--- src/rtl/c7bifu_iq.sv ---
// Instruction queue between fetch return and decode: circular FIFO of {pc, inst}.
// Optional same-cycle bypass through an empty queue when C7BIFU_IQ_BYPASS_EN is defined.
module c7bifu_iq #(
  parameter int DEPTH     = 4,
  parameter int PTR_W     = 2,
  parameter int AFULL_LVL = 3
) (
  input  logic        clk,
  input  logic        reset,
  input  logic        flush,
  input  logic        stall,
  input  logic        fch_vld,
  input  logic [31:0] fch_addr,
  input  logic [31:0] fch_inst,
  output logic        iq_rdy,
  output logic        fch_afull,
  output logic        inst_vld_f,
  output logic [31:0] inst_addr_f,
  output logic [31:0] inst_f,
  output logic        iq_empty
);

  localparam logic [PTR_W:0] CNT_FULL  = (PTR_W+1)'(DEPTH);
  localparam logic [PTR_W:0] CNT_AFULL = (PTR_W+1)'(AFULL_LVL);

  logic [DEPTH-1:0][31:0] addr_q, inst_q;
  logic [PTR_W-1:0]       wr_ptr_q, wr_ptr_d;
  logic [PTR_W-1:0]       rd_ptr_q, rd_ptr_d;
  logic [PTR_W:0]         cnt_q, cnt_d;

  logic empty, full, byp, push, pop;

  assign empty = (cnt_q == '0);
  assign full  = (cnt_q == CNT_FULL);

`ifdef C7BIFU_IQ_BYPASS_EN
  // Empty queue and decode free: hand the fetch straight through, nothing stored.
  assign byp = empty & fch_vld & ~stall & ~flush;
`else
  assign byp = 1'b0;
`endif

  assign push = fch_vld & ~full & ~flush & ~byp;
  assign pop  = ~empty & ~stall & ~flush;

  assign iq_rdy     = ~full;
  assign fch_afull  = (cnt_q >= CNT_AFULL);
  assign iq_empty   = empty;
  assign inst_vld_f = pop | byp;

`ifdef C7BIFU_IQ_BYPASS_EN
  assign inst_addr_f = byp ? fch_addr : addr_q[rd_ptr_q];
  assign inst_f      = byp ? fch_inst : inst_q[rd_ptr_q];
`else
  assign inst_addr_f = addr_q[rd_ptr_q];
  assign inst_f      = inst_q[rd_ptr_q];
`endif

  always_comb begin
    wr_ptr_d = wr_ptr_q;
    rd_ptr_d = rd_ptr_q;
    cnt_d    = cnt_q;
    if (push) wr_ptr_d = wr_ptr_q + PTR_W'(1);
    if (pop)  rd_ptr_d = rd_ptr_q + PTR_W'(1);
    case ({push, pop})
      2'b10:   cnt_d = cnt_q + (PTR_W+1)'(1);
      2'b01:   cnt_d = cnt_q - (PTR_W+1)'(1);
      default: cnt_d = cnt_q;
    endcase
    if (flush) begin
      wr_ptr_d = '0;
      rd_ptr_d = '0;
      cnt_d    = '0;
    end
  end

  always_ff @(posedge clk) begin
    if (reset) begin
      wr_ptr_q <= '0;
      rd_ptr_q <= '0;
      cnt_q    <= '0;
    end else begin
      wr_ptr_q <= wr_ptr_d;
      rd_ptr_q <= rd_ptr_d;
      cnt_q    <= cnt_d;
    end
  end

  // Storage is never cleared; occupancy alone decides what is live.
  always_ff @(posedge clk) begin
    if (push) begin
      addr_q[wr_ptr_q] <= fch_addr;
      inst_q[wr_ptr_q] <= fch_inst;
    end
  end

endmodule

--- config.mk ---
export PLATFORM = asap7
export DESIGN_NAME = c7bifu_iq
export DESIGN_NICKNAME = d
export VERILOG_FILES = /design/src/rtl/c7bifu_iq.sv
export SDC_FILE = /design/constraint.sdc
export NUM_CORES = 1
export LEC_CHECK = 0
export CAP_MARGIN = 5
export CORE_ASPECT_RATIO = 1.2
export CORE_MARGIN = 1
export CORE_UTILIZATION = 40
export CORNER = TC
export DETAILED_ROUTE_END_ITERATION = 8
export DONT_BUFFER_PORTS = 1
export GPL_TIMING_DRIVEN = 0
export PLACE_DENSITY_LB_ADDON = 0.1
export SKIP_LAST_GASP = 1
export SLEW_MARGIN = 20
export SYNTH_ARGS = -nofsm -noshare
export SYNTH_HDL_FRONTEND = slang
export SYNTH_SLANG_ARGS = --single-unit
--- constraint.sdc ---
# times in ps, capacitances in fF
create_clock -name clk -period 490 [get_ports clk]
set_input_delay 73.5 -clock clk [delete_from_list [all_inputs] [get_ports clk]]
set_output_delay 73.5 -clock clk [all_outputs]
set_load 0.5 [all_outputs]
Word-level counts from Yosys, hierarchy flattened
Index checks and enable logic that the tools add are counted.

cells by class
  add/subtract/negate cells = 4
  $lt $le $gt $ge = 4
  equality and inequality tests = 3
  mux-type cells = 9
  bitwise gates (word level) = 8
  reductions and logical operators = 4

operators by type and width
  kind                                                                count
  bitwise mux 128 bit                                                 2
  binary-select mux 32 bit (select 2 bit)                             2
  2-to-1 mux 32 bit                                                   3
  demux 32 bit (select 2 bit)                                         1
  < comparator 2 x 3 -> 1 bit (second input constant)                 2
  one-hot mux 3 bit (2 select lines)                                  1
  adder 2 x 1 -> 2 bit (second input constant)                        2
  bitwise AND 1 bit                                                   4
  NOT 1 bit                                                           4
  adder 3 x 1 -> 3 bit (second input constant)                        1
  equality test 3 bit (second input constant)                         1
  greater-or-equal comparator 3 x 2 -> 1 bit (second input constant)  1
  zero test 3 bit                                                     1
  subtractor 3 x 1 -> 3 bit (second input constant)                   1
  equality test 2 x 1 -> 1 bit (second input constant)                1
  equality test 2 bit (second input constant)                         1
  greater-or-equal comparator 2 x 1 -> 1 bit (second input constant)  1
  nonzero test 2 bit                                                  1
  OR reduction 2 bit                                                  1
  logical AND 1 bit                                                   1

storage, ports and cells
  register bits after elaboration = 263
  bits of input ports = 69

Depth between registers and ports, before layout
Gate-level depths: netlist of the first run.

  depth in word-level cells = 6
  depth in mapped cells = 8
  gate-level depth less buffers = 5

Worst setup path before layout of the first run
No wires, ideal clock.

  path kind = register to output
  from = reg rd_ptr_q[0]
  to = out inst_addr_f[10]
  arrival = 211.4 ps
  data required time = 416.5 ps
  path slack = 205.1 ps
  stages on the path, launching flop included = 7
  cell sequence = DFFHQNx1 BUFx2 BUFx2 BUFx2 NAND2x1 OA211x2 AO21x1

between the ends
  word-level cells in the longest chain between the ends = 2

ends and longest elaborated chain
  item                                     RTL line  RTL
  start, declared                          28        logic [PTR_W-1:0] rd_ptr_q, rd_ptr_d;
  start signal, assigned                   84        rd_ptr_q <= rd_ptr_d;
  binary-select mux 32 bit (select 2 bit)  55        assign inst_addr_f = addr_q[rd_ptr_q];
  2-to-1 mux 32 bit (not written as such)  55
  end, declared                            18        output logic [31:0] inst_addr_f,

No other way between the ends. The select of a mux whose other input is x is not followed.

Worst setup path after layout of the first run
  from = reg rd_ptr_q[0]
  to = out inst_addr_f[9]

The elaborated chain is that of the path after synthesis.

==> results.toml, run 1 <==
[worst_setup_path]
r2r_slack_ps = 192
cp-end-kind = "output pin"
cp_slowest_cell = "BUFx2"
reg2reg_depth = 7
required_ps = 417
reg2reg_from = "cnt_q[0]"
cpPeakStageDelay_ps = 50
worstPathArrival_ps = 334
reg2reg_to = "addr_q[24]"
path_buf_inv = 3
path_cells = "BUFx2 > BUFx2 > BUFx2 > NAND2x1 > OA211x2 > AO21x1"
path_delay_family = "buffers and inverters"
crit_top_cell = "BUFx2"
critical_path_class = "reg2out"
path_max_fanout = 10
start_kind = "register"

[die]
fp-row-count = 85
core_um2 = 440.0
die_h_um = 25.09
die-area_um2 = 533.0
initial_core_util_pct = 40.40
num_io_pins = 137
die_x_um = 21.24

[finish]
area_growth_pct = 9.105
drive_gt1_share_pct = 33.52
ff_latch_area_um2 = 76.69
final_nets = 1517
antenna_cells = 0
fillers = 2206
fin_util_pct = 44.08
multiInputGateArea_um2 = 81.82

[grt]
grtUsagem2_pct = 20.78
grt_pass1_wl_mm = 6.024
use_m4_pct = 2.441
grt_usage_pct = 8.940
grt_max_degree = 24
busiest_layer = "M2"
grt-ovfl-total = 0
grtUsagem3_pct = 18.44
grt_pass1_vias = 10560

[placement]
gp_congestion = 0.5381
dpl.hpwl_mm = 2.805
io_buffers = 0
place_ws_ps = 172.7

[clock_tree]
h-tree-depth = 1
cts.path.max_buffers = 3
clk_latency_ps = 85
numCtsBuffers = 16
cts.sinks = 263
cts_resized = 0
hold_buffers = 64
clk_pin_slew_ps = 20
cts_tree = "built"
cts_setup_buffers = 0
cts_root_buf = "BUFx8"

[min_path]
hp-start = "fch_inst[12]"
worstHoldPathType = "in2reg"
hold_end = "inst_q[44]"
hold_depth = 2

[drt]
route.m3.wl_mm = 1.939
drc_errors = 0
drt-initial-drc-count = 230
drt-pass1-iter-count = 3
vias = 11310
wl_per_cell_um = 2.470
drt-total-wl_mm = 4.017
ant_nets = 0
wl_m2_mm = 1.699
viasPerCell = 6.958
route.m4.wl_um = 281

[sta]
worstMarginPinSlew_ps = 90.47
hold_viol = 0
timing.final.crit_period_ps = 407.0
fin_ws_ps = 82.99
rsz0062_at_grt = "false"
setup_viol_count_final = 0
slew-limit-headroom_pct = 71.73
period_share_pct = 83.06
drv_slew = 0
clock_skew_ps = 8.094
fin_tns_setup_ps = 0
fmax_mhz = 2457

[pwr]
powerDensity_nw_per_um2 = 8414
peakVddDrop_mv = 2.612
leakage_nw = 189.9

[synth]
ys_warn_count = 1
synth.avg_cell_area_um2 = 0.1301
ys_ff_latch = 263
ys_seq_area_share_pct = 43.15
syn-num-nets = 1435
yosysUniqueCellTypes = 26
syn_area_um2 = 177.7
ys.flop_type = "DFFHQNx1"
syn_inst = 1366
async_flop_share_pct = 0

[job]
cap_violations = 0

[status]
status = "completed"
-- logic make-up after synthesis --
kind of cell	share of synthesized area [%]
xor+xnor	0.3609
simple gates	20.33
buf+inv	10.82
flops	43.15
compound gates	25.35
-- routing by layer --
| metal | up-vias | part of all wire [%] |
|---|---|---|
| M1 | 4572 | - |
| M2 | 6178 | 42 |
| M7 | - | 0 |
| M4 | 96 | 7.0 |
| M6 | 0 | 0 |
| M5 | 0 | 2.4 |
| M3 | 468 | 48 |
-- how the worst max path moves through the flow --
stage	start	endpoint	slack [ps]	depth (start not counted)
2_1_floorplan	rd_ptr_q[0]	inst_addr_f[10]	205	6
6_report	rd_ptr_q[0]	inst_addr_f[9]	83	6
4_1_cts	rd_ptr_q[0]	inst_addr_f[9]	76	6
3_5_place_dp	rd_ptr_q[0]	inst_addr_f[9]	173	6
3_3_place_gp	rd_ptr_q[0]	inst_addr_f[9]	172	6
5_1_grt	rd_ptr_q[0]	inst_addr_f[20]	65	6
-- layout make-up --
cell class	instances	area share, %
multi-input cells	866	42.19
flip-flops and latches	263	39.55
plain buffers	99	6.804
clock buffers	23	3.270
inverters	138	3.113
well taps	170	2.556
repair buffers	64	2.406
clock inverters	3	0.1128
-- power by group --
part	total, mW	switching, mW	internal [mW]
Clock	0.501	0.225	0.276
Combinational	0.273	0.0998	0.173
Sequential	0.858	0.0733	0.784
-- state kept, by name (all words and copies together), names as in the netlist --
register,count
addr_q,128
rd_ptr_q,2
cnt_q,3
inst_q,128
wr_ptr_q,2
-- placed cells by master (no fill, tap or decap) --
cell / netlist / final
AND2x2: 4 / 4
AND3x1: 2 / 2
AND3x4: 4 / 4
AND4x1: 2 / 2
AO21x1: 169 / 169
AO21x2: 218 / 218
AOI21x1: 1 / 1
BUFx10: 0 / 4
BUFx12f: 27 / 27
BUFx16f: 0 / 14
BUFx2: 43 / 108
BUFx24: 0 / 1
BUFx3: 19 / 19
BUFx4f: 5 / 5
BUFx6f: 5 / 5
BUFx8: 0 / 3
DFFHQNx1: 263 / 263
INVx1: 138 / 138
INVx3: 0 / 3
NAND2x1: 65 / 65
NAND2x2: 1 / 1
NOR2x1: 321 / 321
OA211x2: 65 / 65
OA21x2: 2 / 2
OAI21x1: 1 / 1
OR2x2: 1 / 1
OR3x1: 3 / 3
OR4x1: 2 / 2
OR5x1: 1 / 1
XNOR2x2: 3 / 3
XOR2x2: 1 / 1
-- per-stage QoR --
step           power, mW  instances  hold slack [ps]  area (um2)
2_1_floorplan      1.111       1366            69.12       177.7
4_1_cts            1.645       1626            10.06       193.9
5_1_grt            1.678       1626            9.881       193.9
6_report           1.632       1626            14.19       193.9
3_3_place_gp       1.134       1536            71.12       182.7
3_5_place_dp       1.136       1536            70.99       182.7
-- synthesized netlist by cell type, types with 2 or more instances --
master / n / share of area [%]
AND2x2: 4 / 0.20
AO21x2: 218 / 13
BUFx6f: 5 / 0.41
DFFHQNx1: 263 / 43
BUFx4f: 5 / 0.33
OA21x2: 2 / 0.11
NOR2x1: 321 / 16
OR4x1: 2 / 0.11
BUFx3: 19 / 0.94
OR3x1: 3 / 0.15
BUFx2: 43 / 1.8
XNOR2x2: 3 / 0.27
AND4x1: 2 / 0.11
INVx1: 138 / 3.4
OA211x2: 65 / 4.3
BUFx12f: 27 / 4.0
NAND2x1: 65 / 3.2
AND3x4: 4 / 0.46
AO21x1: 169 / 8.3
AND3x1: 2 / 0.098
(Power assumes the default switching activity.)
==> inputs of run 2 (changes only) <==
==> constraint.sdc (replaced) <==
# times in ps, capacitances in fF
create_clock -name clk -period 390 [get_ports clk]
set_input_delay 58.5 -clock clk [delete_from_list [all_inputs] [get_ports clk]]
set_output_delay 58.5 -clock clk [all_outputs]
set_load 0.5 [all_outputs]
==> results.toml, run 2 (same netlist as run 1, synthesis figures left out) <==
[min_path]
worstHoldPathType = "in2reg"
hp-start = "fch_addr[6]"
hold_end = "addr_q[6]"
hold_depth = 2

[placement]
dpl.hpwl_mm = 2.805
io_buffers = 0
place_ws_ps = 87.68
dp.cells = 1536
gp_congestion = 0.5381
place_area_um2 = 182.7

[worst_setup_path]
reg2reg_depth = 8
cp_slowest_cell = "DFFHQNx1"
path_buf_inv = 3
start_kind = "register"
reg2reg_from = "cnt_q[0]"
critical_path_class = "reg2out"
path_delay_family = "buffers and inverters"
cpPeakStageDelay_ps = 49
path_max_fanout = 10
worstPathArrival_ps = 312
reg2reg_to = "addr_q[27]"
path_cells = "BUFx2 > BUFx3 > BUFx4f > NAND2x1 > OA211x2 > AO21x1"
required_ps = 332
cp-end-kind = "output pin"
r2r_slack_ps = 78

[grt]
grt_pass1_wl_mm = 6.153
grt_pass1_vias = 11100
grt_max_degree = 24
grt_usage_pct = 9.093
grt-ovfl-total = 0

[sta]
worstMarginPinSlew_ps = 75.12
hold_viol = 0
period_share_pct = 94.95
fin_ws_ps = 19.71
rsz0062_at_grt = "false"
fin_tns_setup_ps = 0
slew-limit-headroom_pct = 76.53
setup_viol_count_final = 0
clock_skew_ps = 7.787
fmax_mhz = 2701
drv_slew = 0
timing.final.crit_period_ps = 370.3

[drt]
ant_nets = 0
route.m3.wl_mm = 2.001
drc_errors = 0
drt-initial-drc-count = 236
wl_m2_mm = 1.736
wl_per_cell_um = 2.361
drt-total-wl_mm = 4.084
vias = 11750
viasPerCell = 6.792
drt-pass1-iter-count = 4
route.m4.wl_um = 247

[pwr]
peakVddDrop_mv = 3.339
powerDensity_nw_per_um2 = 10350
leakage_nw = 198.6

[die]
fp-row-count = 85
die-area_um2 = 533.0
core_um2 = 440.0
initial_core_util_pct = 40.40
die_h_um = 25.09
die_x_um = 21.24
num_io_pins = 137

[finish]
reg.largest.list = "addr_q (128), inst_q (128), cnt_q (3)"
final_common_cell = "NOR2x1"
fillers = 2267
antenna_cells = 0
fin_area_um2 = 201.7
layout_common_cells = "321 x NOR2x1, 263 x DFFHQNx1, 218 x AO21x2"
final_nets = 1621
drive_gt1_share_pct = 38.01
fin_util_pct = 45.85
area_growth_pct = 13.49
final_cells = 1730

[clock_tree]
cts.sinks = 263
cts_setup_buffers = 0
cts_root_buf = "BUFx8"
h-tree-depth = 1
cts_tree = "built"
clk_pin_slew_ps = 17
clk_latency_ps = 85
cts.path.max_buffers = 3
numCtsBuffers = 16

[status]
status = "completed"

[job]
cap_violations = 0
run 2: worst max-delay path by stage:
| stage | startpoint | to | cells after the start |
|---|---|---|---|
| finish | rd_ptr_q[0] | inst_addr_f[25] | 6 |
| detailed placement | rd_ptr_q[0] | inst_addr_f[9] | 6 |
| global route | rd_ptr_q[0] | inst_addr_f[20] | 6 |
| floorplan | rd_ptr_q[0] | inst_addr_f[10] | 6 |
| global placement | rd_ptr_q[0] | inst_addr_f[9] | 6 |
| CTS | rd_ptr_q[0] | inst_f[31] | 6 |
run 2: worst reg2reg max path, stage delays in order (launching register included):
cell	delay, ps
DFFHQNx1	76
NAND2x2	26
OA211x2	31
BUFx6f	22
AND3x4	36
BUFx12f	25
BUFx3	36
AO21x2	29
BUFx2	17
run 2: routing by layer:
metal  share of wire, %  GRT usage, %
M4                  6.0         2.188
M2                   43         21.11
M7                    0             0
M3                   49         18.97
M6                    0             0
M5                  2.4         1.767
run 2: cell type report:
class,count,area [um2],area share (%)
buffer,99,13.38,6.635
clock buffer,23,6.342,3.144
clock inverter,3,0.2187,0.1084
inverter,138,6.051,3.000
multi-input combinational,866,81.82,40.56
sequential,263,76.69,38.02
tap,170,4.957,2.458
timing repair buffer,168,12.25,6.072
run 2: where the power goes:
part           switching [mW]  internal [mW]
Sequential             0.0920          0.985
Combinational           0.134          0.244
Clock                   0.284          0.346
run 2: through the flow:
step	total power, mW	hold slack, ps
floorplan	1.395	66.70
global placement	1.425	67.28
detailed placement	1.427	67.40
CTS	2.097	0.02353
global route	2.145	0.1821
finish	2.087	3.280
run 2: what timing repair did:
item | CTS | global route
hold buffers | 144 | 24
gates resized for setup | 3 | 9
hold endpoints to repair | 256 | 64
endpoints found under the setup margin | 30 | 57
==> inputs of run 3 (changes only) <==
--- a/config.mk
+++ b/config.mk
@@ -6,7 +6,6 @@
 export NUM_CORES = 1
 export LEC_CHECK = 0
 export CAP_MARGIN = 5
-export CORE_ASPECT_RATIO = 1.2
 export CORE_MARGIN = 1
 export CORE_UTILIZATION = 40
 export CORNER = TC
@@ -14,7 +13,6 @@
 export DONT_BUFFER_PORTS = 1
 export GPL_TIMING_DRIVEN = 0
 export PLACE_DENSITY_LB_ADDON = 0.1
-export SKIP_LAST_GASP = 1
 export SLEW_MARGIN = 20
 export SYNTH_ARGS = -nofsm -noshare
 export SYNTH_HDL_FRONTEND = slang
==> results.toml, run 3 (same netlist as run 1, synthesis figures left out) <==
[status]
status = "completed"

[worst_setup_path]
critical_path_class = "reg2out"
start_kind = "register"
reg2reg_depth = 8
path_max_fanout = 10
cp-end-kind = "output pin"
required_ps = 332
worstPathArrival_ps = 308
reg2reg_to = "inst_q[15]"
reg2reg_from = "cnt_q[0]"
r2r_slack_ps = 76

[clock_tree]
clk_pin_slew_ps = 16
cts_root_buf = "BUFx4"
cts_setup_buffers = 0
cts.path.max_buffers = 3
h-tree-depth = 2
numCtsBuffers = 36
cts_tree = "built"
clk_latency_ps = 97
cts.sinks = 263

[grt]
grtUsagem3_pct = 18.54
grt_pass1_vias = 11490
grtUsagem2_pct = 22.78
grt_max_degree = 12
grt-ovfl-total = 0
busiest_layer = "M2"
grt_usage_pct = 9.498
grt_pass1_wl_mm = 6.342
use_m4_pct = 2.821

[die]
fp-row-count = 77
die_x_um = 23.08
initial_core_util_pct = 40.70
num_io_pins = 137
die_h_um = 23.08
die-area_um2 = 532.6
core_um2 = 436.7

[sta]
period_share_pct = 93.90
fin_tns_setup_ps = 0
slew-limit-headroom_pct = 76.46
worstMarginPinSlew_ps = 75.33
drv_slew = 0
timing.final.crit_period_ps = 366.2
rsz0062_at_grt = "false"
clock_skew_ps = 6.517
fmax_mhz = 2731
setup_viol_count_final = 0
hold_viol = 0

[placement]
dpl.hpwl_mm = 2.746
io_buffers = 0
gp_congestion = 0.5367
place_area_um2 = 182.2

[pwr]
peakVddDrop_mv = 3.600
powerDensity_nw_per_um2 = 10430
leakage_nw = 206.0

[finish]
antenna_cells = 0
fin_util_pct = 47.81
fillers = 2306
reg.largest.list = "addr_q (128), inst_q (128), cnt_q (3)"
final_common_cell = "NOR2x1"
layout_common_cells = "321 x NOR2x1, 278 x BUFx2, 263 x DFFHQNx1"
area_growth_pct = 17.48
fin_area_um2 = 208.8
drive_gt1_share_pct = 41.96
final_nets = 1712

[drt]
ant_nets = 0
drt-total-wl_mm = 4.250
viasPerCell = 6.757
vias = 12300
drc_errors = 0
drt-initial-drc-count = 206
wl_per_cell_um = 2.335
drt-pass1-iter-count = 3

[job]
cap_violations = 0

[min_path]
worstHoldPathType = "in2reg"
hold_depth = 3
hold_end = "addr_q[51]"
hp-start = "fch_addr[19]"
run 3: cell count changes in the layout (fill, tap and decap cells not counted), moves of 3 or more:
cell | previous run | this run
BUFx6f | 5 | 8
BUFx10 | 4 | 1
BUFx4 | 0 | 5
BUFx2 | 203 | 278
BUFx16f | 14 | 0
BUFx4f | 7 | 14
BUFx8 | 3 | 32
BUFx3 | 26 | 30
run 3: worst max-delay path: stages, from the launching register on:
cell and delay (ps):
DFFHQNx1 49, BUFx2 29, BUFx6f 27, BUFx3 37, NOR2x1 16, AO21x1 25, AO21x1 25
run 3: timing repair:
item / 4_1_cts / 5_1_grt
setup endpoints to repair: 60 / 59
hold buffers: 199 / 40
gates resized for setup: 11 / 17
endpoints found under the hold margin: 263 / 103
run 3: cell type report:
| type | instances | area [um2] | area share (%) |
|---|---|---|---|
| multi-input cells | 866 | 81.82 | 39.18 |
| flip-flops and latches | 263 | 76.69 | 36.73 |
| repair buffers | 239 | 17.42 | 8.344 |
| plain buffers | 99 | 13.71 | 6.563 |
| clock buffers | 58 | 8.398 | 4.022 |
| inverters | 138 | 6.065 | 2.905 |
| well taps | 154 | 4.491 | 2.151 |
| clock inverters | 3 | 0.2187 | 0.1047 |
run 3: how the worst max path moves through the flow:
stage | startpoint | to | slack [ps] | depth (start not counted)
6_report | rd_ptr_q[0] | inst_f[31] | 24 | 6
2_1_floorplan | rd_ptr_q[0] | inst_addr_f[10] | 120 | 6
3_5_place_dp | rd_ptr_q[0] | inst_addr_f[22] | 88 | 6
5_1_grt | rd_ptr_q[0] | inst_addr_f[23] | 2 | 6
4_1_cts | rd_ptr_q[0] | inst_f[31] | -0.07 | 5
3_3_place_gp | rd_ptr_q[0] | inst_addr_f[22] | 90 | 6
run 3: report_power, final:
part | leakage, nW | internal, mW | total, mW | switching [mW]
Sequential | 58.5 | 0.987 | 1.08 | 0.0921
Combinational | 136 | 0.262 | 0.403 | 0.141
Clock | 11.2 | 0.398 | 0.696 | 0.298
Total | 206 | 1.65 | 2.18 | 0.531
run 3: through the flow:
step,worst slack (ps),cells,power [mW],hold WS [ps]
finish,23.81,1820,2.179,8.357
global route,2.249,1820,2.247,0.05786
floorplan,120.1,1366,1.395,66.70
global placement,90.49,1520,1.425,67.26
CTS,-0.06947,1780,2.186,0.01252
detailed placement,87.90,1520,1.427,67.20
run 3: routing by layer:
layer,wire [um],vias up
M1,-,4977
M2,1844,6681
M3,1968,506
M4,310,133
M5,127,0
M6,0,0
M7,0,-
